--- config.mk ---
export PLATFORM = asap7
export DESIGN_NAME = cpu_gen2_flat
export DESIGN_NICKNAME = d
export VERILOG_FILES = /design/src/rtl/cpu_gen2_if.sv /design/src/rtl/cpu_gen2.sv /design/src/flat_wrapper.sv
export SDC_FILE = /design/constraint.sdc
export NUM_CORES = 1
export LEC_CHECK = 0
export BUFFER_PORTS_ARGS = -buffer_cell BUFx2_ASAP7_75t_R
export CAP_MARGIN = 40
export CORE_MARGIN = 1
export CORE_UTILIZATION = 60
export CORNER = TC
export DETAILED_ROUTE_END_ITERATION = 6
export PLACE_DENSITY = 0.84
export SETUP_SLACK_MARGIN = 10.0
export SLEW_MARGIN = 20
export SYNTH_ARGS = -nofsm -noshare
export SYNTH_HDL_FRONTEND = slang
export SYNTH_SLANG_ARGS = --single-unit
--- constraint.sdc ---
# times in ps, capacitances in fF
create_clock -name clock -period 523 [get_ports clock]
set_clock_uncertainty 20 [all_clocks]
set_input_delay 52.3 -clock clock [delete_from_list [all_inputs] [get_ports clock]]
set_output_delay 52.3 -clock clock [all_outputs]
set_load 1 [all_outputs]
--- src/rtl/cpu_gen2_if.sv ---
// Fetch/IO bundle between the cpu_gen2 core (master) and its program
// memory / IO environment (slave).
interface cpu_gen2_if #(
   parameter int WIDTH  = 4,
   parameter int ADDR_W = 4
);
   logic [ADDR_W-1:0] fetch_addr;
   logic [WIDTH+3:0]  instr;
   logic              instr_valid;
   logic [WIDTH-1:0]  in;
   logic [WIDTH-1:0]  out;
   logic              out_strobe;
   logic              carry;
   logic              halted;
   logic              fault;

   modport master (
      output fetch_addr, out, out_strobe, carry, halted, fault,
      input  instr, instr_valid, in
   );

   modport slave (
      input  fetch_addr, out, out_strobe, carry, halted, fault,
      output instr, instr_valid, in
   );
endinterface

--- src/rtl/cpu_gen2.sv ---
// Single-cycle 16-opcode accumulator core with a bounded return-address
// stack; stack misuse stops the core with a sticky fault.
module cpu_gen2 #(
   parameter int WIDTH       = 4,
   parameter int ADDR_W      = 4,
   parameter int STACK_DEPTH = 4
) (
   input logic       clock,
   input logic       reset,
   cpu_gen2_if.master bus
);
   localparam int SP_W  = $clog2(STACK_DEPTH + 1);
   localparam int IDX_W = (STACK_DEPTH > 1) ? $clog2(STACK_DEPTH) : 1;

   if (ADDR_W < WIDTH) begin : g_bad_addr_w
      $error("cpu_gen2: ADDR_W must be >= WIDTH");
   end
   if (STACK_DEPTH < 1) begin : g_bad_depth
      $error("cpu_gen2: STACK_DEPTH must be >= 1");
   end

   logic [WIDTH-1:0]  a_r, b_r, out_r;
   logic              c_r, strobe_r, halted_r, fault_r;
   logic [ADDR_W-1:0] pc_r;
   logic [SP_W-1:0]   sp_r;
   logic [ADDR_W-1:0] stack_mem_r [STACK_DEPTH];

   logic [WIDTH-1:0]  a_s, b_s, out_s;
   logic              c_s, strobe_s, halted_s, fault_s, push_s, exec_s;
   logic [ADDR_W-1:0] pc_s, pc_inc_s, target_s;
   logic [SP_W-1:0]   sp_s;
   logic [3:0]        opcode_s;
   logic [WIDTH-1:0]  imm_s;
   logic [WIDTH:0]    add_ai_s, add_bi_s, add_ab_s;
   logic [IDX_W-1:0]  push_idx_s, top_idx_s;

   assign opcode_s   = bus.instr[WIDTH+3:WIDTH];
   assign imm_s      = bus.instr[WIDTH-1:0];
   assign exec_s     = reset && bus.instr_valid && !halted_r;
   assign pc_inc_s   = pc_r + ADDR_W'(1'b1);
   assign target_s   = ADDR_W'(imm_s);
   assign add_ai_s   = {1'b0, a_r} + {1'b0, imm_s};
   assign add_bi_s   = {1'b0, b_r} + {1'b0, imm_s};
   assign add_ab_s   = {1'b0, a_r} + {1'b0, b_r};
   assign push_idx_s = IDX_W'(sp_r);
   assign top_idx_s  = IDX_W'(sp_r - SP_W'(1'b1));

   // Next-state decode of the instruction presented this cycle.
   always_comb begin
      a_s      = a_r;
      b_s      = b_r;
      c_s      = c_r;
      pc_s     = pc_r;
      sp_s     = sp_r;
      out_s    = out_r;
      strobe_s = 1'b0;
      halted_s = halted_r;
      fault_s  = fault_r;
      push_s   = 1'b0;
      if (exec_s) begin
         c_s  = 1'b0;
         pc_s = pc_inc_s;
         case (opcode_s)
            4'h0: {c_s, a_s} = add_ai_s;
            4'h1: a_s = b_r;
            4'h2: a_s = bus.in;
            4'h3: a_s = imm_s;
            4'h4: b_s = a_r;
            4'h5: {c_s, b_s} = add_bi_s;
            4'h6: b_s = bus.in;
            4'h7: b_s = imm_s;
            4'h8: begin
               if (sp_r < SP_W'(STACK_DEPTH)) begin
                  push_s = 1'b1;
                  sp_s   = sp_r + SP_W'(1'b1);
                  pc_s   = target_s;
               end else begin
                  pc_s     = pc_r;
                  fault_s  = 1'b1;
                  halted_s = 1'b1;
               end
            end
            4'h9: begin
               out_s    = b_r;
               strobe_s = 1'b1;
            end
            4'hA: begin
               if (sp_r != {SP_W{1'b0}}) begin
                  sp_s = sp_r - SP_W'(1'b1);
                  pc_s = stack_mem_r[top_idx_s];
               end else begin
                  pc_s     = pc_r;
                  fault_s  = 1'b1;
                  halted_s = 1'b1;
               end
            end
            4'hB: begin
               out_s    = imm_s;
               strobe_s = 1'b1;
            end
            4'hC: begin
               pc_s     = pc_r;
               halted_s = 1'b1;
            end
            4'hD: {c_s, a_s} = add_ab_s;
            4'hE: pc_s = target_s;
            4'hF: pc_s = c_r ? pc_inc_s : target_s;
            default: pc_s = pc_r;
         endcase
      end else begin
         strobe_s = 1'b0;
      end
   end

   // Architectural state; stack entries are deliberately left unreset.
   always_ff @(posedge clock or negedge reset) begin
      if (!reset) begin
         a_r      <= {WIDTH{1'b0}};
         b_r      <= {WIDTH{1'b0}};
         c_r      <= 1'b0;
         pc_r     <= {ADDR_W{1'b0}};
         sp_r     <= {SP_W{1'b0}};
         out_r    <= {WIDTH{1'b0}};
         strobe_r <= 1'b0;
         halted_r <= 1'b0;
         fault_r  <= 1'b0;
      end else begin
         a_r      <= a_s;
         b_r      <= b_s;
         c_r      <= c_s;
         pc_r     <= pc_s;
         sp_r     <= sp_s;
         out_r    <= out_s;
         strobe_r <= strobe_s;
         halted_r <= halted_s;
         fault_r  <= fault_s;
      end
   end

   // Return-address storage.
   always_ff @(posedge clock) begin
      if (push_s) begin
         stack_mem_r[push_idx_s] <= pc_inc_s;
      end
   end

   assign bus.fetch_addr = pc_r;
   assign bus.out        = out_r;
   assign bus.out_strobe = strobe_r;
   assign bus.carry      = c_r;
   assign bus.halted     = halted_r;
   assign bus.fault      = fault_r;
endmodule

--- src/flat_wrapper.sv ---
// flat-port wrapper written by rule: the top's interface ports become plain ports
module cpu_gen2_flat 
#(
   parameter int WIDTH       = 4,
   parameter int ADDR_W      = 4,
   parameter int STACK_DEPTH = 4
)
  (clock, reset, bus_fetch_addr, bus_out, bus_out_strobe, bus_carry, bus_halted, bus_fault, bus_instr, bus_instr_valid, bus_in);
  cpu_gen2_if #(.WIDTH(WIDTH), .ADDR_W(ADDR_W)) bus_i ();
  input logic clock;
  input logic reset;
  output wire logic [$bits(bus_i.fetch_addr)-1:0] bus_fetch_addr;
  output wire logic [$bits(bus_i.out)-1:0] bus_out;
  output wire logic [$bits(bus_i.out_strobe)-1:0] bus_out_strobe;
  output wire logic [$bits(bus_i.carry)-1:0] bus_carry;
  output wire logic [$bits(bus_i.halted)-1:0] bus_halted;
  output wire logic [$bits(bus_i.fault)-1:0] bus_fault;
  input wire logic [$bits(bus_i.instr)-1:0] bus_instr;
  input wire logic [$bits(bus_i.instr_valid)-1:0] bus_instr_valid;
  input wire logic [$bits(bus_i.in)-1:0] bus_in;
  assign bus_fetch_addr = bus_i.fetch_addr;
  assign bus_out = bus_i.out;
  assign bus_out_strobe = bus_i.out_strobe;
  assign bus_carry = bus_i.carry;
  assign bus_halted = bus_i.halted;
  assign bus_fault = bus_i.fault;
  assign bus_i.instr = bus_instr;
  assign bus_i.instr_valid = bus_instr_valid;
  assign bus_i.in = bus_in;
  cpu_gen2 #(.WIDTH(WIDTH), .ADDR_W(ADDR_W), .STACK_DEPTH(STACK_DEPTH)) u_core (.clock(clock), .reset(reset), .bus(bus_i));
endmodule
==> impl_metrics.json, run 1 <==
{
  "min_path_type": "primary input to async pin",
  "clk_latency_ps": 55,
  "total_power_uw": 403,
  "drc": 0,
  "synthSimpleGateAreaFrac_pct": 21.7,
  "yosys_warnings": 1,
  "timing.critical_path.cells": "INVx1 -> NAND2x1 -> FAx1 -> XNOR2x2 -> AND2x2 -> XNOR2x2 -> OA21x2 -> AND4x1 -> AO21x1",
  "diodes": 0,
  "vias": 2998,
  "maxSlewViolCount": 0,
  "yosys_most_used_dff": "DFFASRHQNx1",
  "worst_pin_slew_ps": 139,
  "crit_type": "register to register",
  "dieArea_um2": 107,
  "synth_comb_area_leader": "compound AO/OA/AOI/OAI gates",
  "cp.buffers_inverters": 1,
  "post_cts_resized": 0,
  "root_buffer": "BUFx2",
  "max-cap-violations": 0,
  "arrival_ps": 369,
  "power_density_mw_per_mm2": 8970,
  "dpl.hpwl_um": 567,
  "rsz0062_at_grt": "no",
  "ant_nets": 0,
  "syn_avg_cell_area_um2": 0.130,
  "reg2reg_depth": 9,
  "drt_wl_total_um": 773,
  "syn_area_um2": 41.7,
  "finalCritPeriodShare_pct": 66.8,
  "cp_top_family": "flip-flops",
  "viasPerCell": 7.21,
  "final_cell_mix": "38 x INVx1, 35 x NAND2x1, 33 x BUFx2, 32 x OA21x2, 25 x AO21x1",
  "synth-xor-area-share_pct": 6.26,
  "numCtsBuffers": 5,
  "cp-start-kind": "register",
  "fmax_mhz": 2860,
  "layout_commonest_cell": "INVx1",
  "synth_fa_ha_area_share_pct": 3.04,
  "min_period_ps": 349,
  "dr.pass1.iters": 3,
  "die_width_um": 10.3,
  "rows": 30,
  "cts_tree": "done",
  "place.gp.congestion": 0.561,
  "die_h_um": 10.3,
  "outcome": "complete, no violations",
  "final.setup.worst_slack_ps": 174,
  "clock-sinks": 39,
  "synth_seq_area_share_pct": 32.1,
  "dp_slack_ps": 171,
  "synth_cells": 322,
  "grt_pass1_vias": 2641,
  "max-slew-margin-rel_pct": 56.7,
  "htreeDepth": 2,
  "async_flop_share_pct": 59.0,
  "required_ps": 543,
  "synthToLayoutAreaGrowth_pct": 7.76,
  "crit_path_end_kind": "register",
  "path_depth": 9,
  "first_iter_violations": 76,
  "core_area_um2": 66.9,
  "overflow": 0,
  "grt.total_usage_pct": 8.84,
  "grt_pass1_wl_um": 1260,
  "ios": 27,
  "irDropWorstVdd_v": 0.00240,
  "wl_per_cell_um": 1.86,
  "critPathMaxStageDelay_ps": 75,
  "numPortBuffers": 26,
  "finalSetupViolCount": 0,
  "nets": 373,
  "synth-compound-area-share_pct": 26.9,
  "clk_pin_slew_ps": 39,
  "drive_above_1_share_pct": 35.1,
  "yosys.cell_types.count": 45,
  "leakage_nw": 33.3,
  "fin_setup_tns_ps": 0,
  "timing_hold_violations_final": 0,
  "synth_seq_cells": 39,
  "critPathMostFrequentCell": "XNOR2x2",
  "grt_max_degree": 26,
  "cts_buffer_depth": 2,
  "initial_core_util_pct": 62.3,
  "whs_ps": 3.95,
  "critPathSlowestCell": "DFFASRHQNx1",
  "crit_fanout": 6
}
[through the flow]
stage,std cells,util [%],instance area (µm²)
CTS,416,67.1,44.9
global route,416,67.1,44.9
detailed placement,407,65.6,43.9
global placement,407,65.6,43.9
finish,416,67.1,44.9
floorplan,344,-,42.7
[synth_stat cells (7+ instances only)]
| library cell | instances | area share (%) |
|---|---|---|
| AND2x2 | 11 | 2.3 |
| AND3x1 | 11 | 2.3 |
| BUFx3 | 8 | 1.7 |
| AO21x1 | 25 | 5.2 |
| OR3x1 | 12 | 2.5 |
| NAND2x1 | 35 | 7.3 |
| XNOR2x2 | 10 | 3.8 |
| DFFASRHQNx1 | 23 | 21 |
| DFFHQNx1 | 16 | 11 |
| OA21x2 | 32 | 7.8 |
| INVx1 | 38 | 4.0 |
| OA211x2 | 8 | 2.2 |
| OAI21x1 | 7 | 2.0 |
| BUFx6f | 7 | 2.4 |
[per-layer routing]
| metal | global-route usage, % | up-vias | wire, µm | part of all wire (%) |
|---|---|---|---|---|
| M6 | 0 | 0 | 0 | 0 |
| M1 | - | 1139 | - | - |
| M3 | 16.6 | 220 | 363 | 47 |
| M7 | 0 | - | 0 | 0 |
| M4 | 2.25 | 23 | 92 | 12 |
| M2 | 22.2 | 1616 | 298 | 39 |
| M5 | 2.14 | 0 | 18 | 2.3 |
[where the power goes]
group | total (mW) | internal, mW | switching [mW] | leakage [nW]
Clock | 0.0615 | 0.0313 | 0.0302 | 1.20
Sequential | 0.151 | 0.114 | 0.0371 | 7.51
Combinational | 0.190 | 0.105 | 0.0848 | 24.6
Total | 0.403 | 0.251 | 0.152 | 33.3
[path summary, 6_finish.rpt]
kind | start | slack [ps] | endpoint
max reg2reg | u_core.b_r[0] | 174 | u_core.b_r[2]
min | reset | 4 | u_core.bus.carry
max | u_core.b_r[0] | 174 | u_core.b_r[2]
max in group asynchronous | reset | 450 | u_core.b_r[0]
min reg2reg | u_core.stack_mem_r[1][2] | 43 | u_core.stack_mem_r[1][2]
min in group clock | bus_in[3] | 21 | u_core.b_r[3]
[kinds of logic after synthesis]
logic type,after synthesis
other cells,1
compound gates,99
buf+inv,62
xor+xnor,16
flops,39
simple gates,97
fa+ha+maj,8
[repair_timing]
action,4_1_cts,5_1_grt
endpoints found under the hold margin,23,0
hold buffers,1,0
setup buffers,0,0
endpoints found under the setup margin,0,0
[flip-flops by register name, summed over array words and instances, names as in the netlist]
name and count:
u_core.a_r 4, u_core.b_r 4, u_core.bus.carry 1, u_core.bus.fault 1, u_core.bus.fetch_addr 4, u_core.bus.halted 1
u_core.bus.out 4, u_core.bus.out_strobe 1, u_core.sp_r 3, u_core.stack_mem_r 16
[area by class of cell]
cell class	count	area, µm²
fill	371	22.0
clock inverter	1	0.0729
multi-input combinational	220	24.2
tap	60	1.75
inverter	39	1.72
tie	23	1.01
sequential	39	13.4
timing repair buffer	27	1.97
clock buffer	7	0.875
Note: power is estimated with default switching activity, not from simulation.
==> run 2: changes to the inputs <==
- clock period: 523 -> 350 ps (I/O delays scaled with it)
==> run 2 against run 1 <==
  * Design area grew 2.6%
  * Sequential share of layout area fell by 0.76 points
  * Sequential power is 38% higher
  * Critical path type unchanged
  * Die area did not move
  * Utilization grew 1.8 points
  * Count of clock-buffer cells in the layout shrank 1
  * First-iteration DRC count rose by 5.3%
  * Fmax up 6.9%
  * Non-clock buffer count is 11 higher
==> impl_metrics.json, run 2 (same netlist as run 1, synthesis figures left out) <==
{
  "clk_pin_slew_ps": 42,
  "clock-sinks": 39,
  "leakage_nw": 34.5,
  "cp-endpoint": "u_core.b_r[2]",
  "r2r_end": "u_core.b_r[2]",
  "ff2ff_setup_slack_ps": 23,
  "comb_power_share_pct": 50.6,
  "max-cap-violations": 0,
  "ant_nets": 0,
  "critPathSlowestCell": "DFFASRHQNx1",
  "crit_path_start": "u_core.b_r[0]",
  "root_buffer": "BUFx2",
  "timing.critical_path.cells": "INVx1 -> NAND2x1 -> FAx1 -> XNOR2x2 -> AND2x2 -> XNOR2x2 -> OA21x2 -> AND4x1 -> AO21x1",
  "total_power_uw": 619,
  "drt_wl_total_um": 823,
  "synthToLayoutAreaGrowth_pct": 10.6,
  "finalSetupViolCount": 0,
  "largest_reg_flops": 16,
  "drc": 0,
  "irDropWorstVdd_v": 0.00385,
  "dp_slack_ps": 30.7,
  "seq_power_share_pct": 33.8,
  "first_iter_violations": 80,
  "htreeDepth": 2,
  "grt.total_usage_pct": 9.42,
  "cp-start-kind": "register",
  "numCtsBuffers": 5,
  "grt_max_degree": 18,
  "ctsHoldBuffers": 3,
  "final_cell_mix": "38 x INVx1, 35 x NAND2x1, 34 x BUFx2, 32 x OA21x2, 25 x AO21x1",
  "dieArea_um2": 107,
  "layout_commonest_cell": "INVx1",
  "grt_pass1_vias": 2796,
  "power.internal_uw": 382,
  "worst_pin_slew_ps": 93.7,
  "fin_setup_tns_ps": 0,
  "max-slew-margin-rel_pct": 70.7,
  "cts_setup_buffers": 0,
  "dpl.hpwl_um": 619,
  "dr.pass1.iters": 4,
  "pwr-share-clk_pct": 15.6,
  "min_path_type": "primary input to register",
  "clk_latency_ps": 56,
  "die_h_um": 10.3,
  "crit_fanout": 4,
  "vias": 3099,
  "numPortBuffers": 26,
  "initial_core_util_pct": 62.3,
  "required_ps": 372,
  "ios": 27,
  "crit_path_end_kind": "register",
  "wl_per_cell_um": 1.93,
  "post_cts_resized": 0,
  "fmax_mhz": 3060,
  "grt_pass1_wl_um": 1320,
  "swShare_pct": 38.2,
  "viasPerCell": 7.26,
  "arrival_ps": 348,
  "reg2reg_depth": 9,
  "diodes": 0,
  "nets": 384,
  "min_period_ps": 327,
  "cts_buffer_depth": 2,
  "r2r-start": "u_core.b_r[0]",
  "rsz0062_at_grt": "no",
  "finalCritPeriodShare_pct": 93.4,
  "place.gp.congestion": 0.589,
  "power_density_mw_per_mm2": 13400,
  "timing_hold_violations_final": 0,
  "die_width_um": 10.3,
  "overflow": 0,
  "rows": 30,
  "final.setup.worst_slack_ps": 23.3,
  "cts_tree": "done",
  "place_area_um2": 44.7,
  "crit_type": "register to register",
  "regMostFlops": "u_core.stack_mem_r",
  "critPathMaxStageDelay_ps": 76,
  "finish.instance_area_um2": 46.1,
  "core_area_um2": 66.9,
  "outcome": "complete, no violations",
  "drive_above_1_share_pct": 37.1,
  "switching_power_uw": 237,
  "maxSlewViolCount": 0,
  "critPathMostFrequentCell": "XNOR2x2"
}
-- run 2: changes by cell type in the layout (fill, tap and decap cells not counted) --
| cell | delta |
|---|---|
| BUFx2 | +1 |
| CKINVDCx5p33 | +1 |
| BUFx3 | +9 |
-- run 2: routing by layer --
metal | vias to the layer above | global-route usage [%] | wire length, µm
M1 | 1164 | - | -
M2 | 1650 | 22.8 | 278
M3 | 262 | 18.5 | 402
M4 | 23 | 2.43 | 121
M5 | 0 | 2.10 | 21
M6 | 0 | 0 | 0
M7 | - | 0 | 0
-- run 2: final cells by class --
| type | count | area [µm²] |
|---|---|---|
| clock buffers | 6 | 0.802 |
| inverters | 39 | 1.72 |
| clock inverters | 2 | 0.394 |
| fillers | 371 | 20.8 |
| well taps | 60 | 1.75 |
| repair buffers | 38 | 2.90 |
| tie cells | 23 | 1.01 |
| flip-flops and latches | 39 | 13.4 |
| multi-input cells | 220 | 24.2 |
-- run 2: per-stage QoR --
stage          util, %  cells  hold slack, ps
6_report          68.9    427            1.43
5_1_grt           68.9    427           0.452
3_3_place_gp      66.8    416            18.8
3_5_place_dp      66.8    416            19.0
4_1_cts           68.9    427           0.705
2_1_floorplan        -    344           -6.16
-- run 2: worst min path at each step --
stage,startpoint,end,depth (start not counted)
final,bus_in[3],u_core.b_r[3],4
after global routing,bus_in[3],u_core.b_r[3],4
after CTS,bus_in[3],u_core.b_r[3],4
after detailed placement,reset,u_core.bus.fault,1
after global placement,reset,u_core.bus.fault,1
after floorplan,reset,u_core.a_r[0],0
-- run 2: worst max-delay path, delay by kind of cell, from the launching register on --
family | cells | cell delay (ps)
flip-flops | 1 | 76
AND/OR/NAND/NOR | 3 | 64
AO/OA/AOI/OAI | 2 | 36
buffers and inverters | 1 | 21
XOR/XNOR | 2 | 69
adder cells (fa/ha/maj) | 1 | 26
-- run 2: power by group through the flow --
stage | sequential (mW) | clock, mW | combinational, mW
finish | 0.209 | 0.0965 | 0.314
floorplan | 0.200 | 0 | 0.281
global route | 0.212 | 0.101 | 0.327
CTS | 0.209 | 0.0974 | 0.312
detailed placement | 0.215 | 0 | 0.311
global placement | 0.213 | 0 | 0.308
==> run 3: changes to the inputs <==
- PLACE_DENSITY: 0.84 -> 0.8
==> run 3 against run 2 <==
  * Combinational power barely moved
  * Via count fell by 4.0%
  * Worst setup slack improved by 2.0 ps
  * Sequential share of layout area rose by 0.32 points
==> impl_metrics.json, run 3 (same netlist as run 1, synthesis figures left out) <==
{
  "root_buffer": "BUFx2",
  "largest_reg_flops": 16,
  "timing.critical_path.cells": "INVx1 -> NAND2x1 -> FAx1 -> XNOR2x2 -> AND2x2 -> XNOR2x2 -> OA21x2 -> AND4x1 -> AO21x1",
  "max-slew-margin-rel_pct": 72.5,
  "die_width_um": 10.3,
  "viasPerCell": 6.95,
  "numPortBuffers": 26,
  "critPathSlowestCell": "DFFASRHQNx1",
  "fillCellCount": 398,
  "post_cts_resized": 0,
  "worst_pin_slew_ps": 88.0,
  "maxSlewViolCount": 0,
  "crit_path_end_kind": "register",
  "dr.pass1.iters": 4,
  "seq_power_share_pct": 35.3,
  "power.internal_uw": 358,
  "m3WireLength_um": 375,
  "grt_max_degree": 18,
  "first_iter_violations": 64,
  "timing_hold_violations_final": 0,
  "pwr-share-clk_pct": 11.3,
  "rows": 30,
  "wl_m2_um": 316,
  "power_density_mw_per_mm2": 12900,
  "crit_fanout": 4,
  "final_cell_mix": "38 x INVx1, 35 x NAND2x1, 35 x BUFx2, 32 x OA21x2, 25 x AO21x1",
  "ant_nets": 0,
  "layout_commonest_cell": "INVx1",
  "cts_buffer_depth": 2,
  "total_power_uw": 588,
  "grt_pass1_wl_um": 1300,
  "nets": 385,
  "drive_above_1_share_pct": 37.2,
  "dp_slack_ps": 29.2,
  "place.gp.congestion": 0.569,
  "synthToLayoutAreaGrowth_pct": 9.41,
  "swShare_pct": 39.2,
  "dieArea_um2": 107,
  "required_ps": 373,
  "ctsHoldBuffers": 3,
  "leakage_nw": 34.0,
  "min_period_ps": 325,
  "fmax_mhz": 3080,
  "min_path_type": "primary input to register",
  "die_h_um": 10.3,
  "ios": 27,
  "grt_pass1_vias": 2745,
  "final.setup.worst_slack_ps": 25.2,
  "diodes": 0,
  "initial_core_util_pct": 62.3,
  "fin_setup_tns_ps": 0,
  "cts_setup_buffers": 0,
  "vias": 2976,
  "clk_latency_ps": 55,
  "finalCritPeriodShare_pct": 92.8,
  "dpl.cell_count": 417,
  "switching_power_uw": 231,
  "dpl.hpwl_um": 606,
  "drc": 0,
  "wl_per_cell_um": 1.87,
  "clock-sinks": 39,
  "cts_tree": "done",
  "grt.total_usage_pct": 9.25,
  "critPathMaxStageDelay_ps": 76,
  "crit_type": "register to register",
  "regMostFlops": "u_core.stack_mem_r",
  "clk_pin_slew_ps": 38,
  "wl_m4_um": 93,
  "final_util_pct": 68.2,
  "arrival_ps": 347,
  "numCtsBuffers": 5,
  "fin_cells": 428,
  "max-cap-violations": 0,
  "overflow": 0,
  "critPathMostFrequentCell": "XNOR2x2",
  "comb_power_share_pct": 53.4,
  "finalSetupViolCount": 0,
  "drt_wl_total_um": 799,
  "core_area_um2": 66.9,
  "htreeDepth": 2,
  "rsz0062_at_grt": "no",
  "regArea_um2": 13.4,
  "irDropWorstVdd_v": 0.00392,
  "multiInputGateArea_um2": 24.2,
  "outcome": "complete, no violations",
  "cp-start-kind": "register"
}
==> run 3: cell types whose count changed in the layout (fill, tap and decap cells not counted) <==
cell / change
BUFx2: +1
BUFx24: -1
BUFx3: +1
CKINVDCx5p33: -1
INVx5: +1
==> run 3: per-stage QoR <==
step	hold slack, ps	instance area [µm²]
6_report	2.24	45.6
5_1_grt	2.37	45.6
4_1_cts	1.12	45.6
3_5_place_dp	19.9	44.8
3_3_place_gp	19.6	44.8
2_1_floorplan	-6.16	42.7
==> run 3: final cells by class <==
class                   instances  share of cell area (%)
flip-flops and latches         39                    29.3
well taps                      60                    3.84
clock inverters                 2                   0.384
multi-input cells             220                    53.0
tie cells                      23                    2.21
repair buffers                 39                    6.55
clock buffers                   6                   0.959
inverters                      39                    3.77
==> run 3: path summary, 6_finish.rpt <==
check                                          from                       end  slack (ps)  cells after the start
hold / removal                            bus_in[3]             u_core.b_r[3]           2                      4
max in group asynchronous                     reset             u_core.a_r[0]         280                      4
setup reg to reg                      u_core.b_r[0]             u_core.b_r[2]          25                      9
setup / recovery                      u_core.b_r[0]             u_core.b_r[2]          25                      9
min in group asynchronous                     reset          u_core.bus.fault           5                      4
hold reg to reg            u_core.stack_mem_r[1][1]  u_core.stack_mem_r[1][1]          43                      2
==> run 3: routing by layer <==
metal | track usage, % | up-vias | part of all wire [%]
M1 | - | 1166 | -
M2 | 23.4 | 1596 | 40
M3 | 17.4 | 197 | 47
M4 | 2.43 | 17 | 12
M5 | 1.91 | 0 | 1.8
M6 | 0 | 0 | 0
M7 | 0 | - | 0
==> run 3: power groups by stage <==
stage / clock network (mW) / logic (mW) / registers [mW]
2_1_floorplan: 0 / 0.281 / 0.200
3_3_place_gp: 0 / 0.309 / 0.212
3_5_place_dp: 0 / 0.311 / 0.213
4_1_cts: 0.0674 / 0.313 / 0.208
5_1_grt: 0.0709 / 0.328 / 0.210
6_report: 0.0667 / 0.314 / 0.208
==> run 3: critical path: cells and delay by family, from the launching register on <==
| kind | cells | cell delay [ps] |
|---|---|---|
| compound gates | 2 | 36 |
| xor+xnor | 2 | 69 |
| flops | 1 | 76 |
| buf+inv | 1 | 21 |
| simple gates | 3 | 64 |
| fa+ha+maj | 1 | 27 |
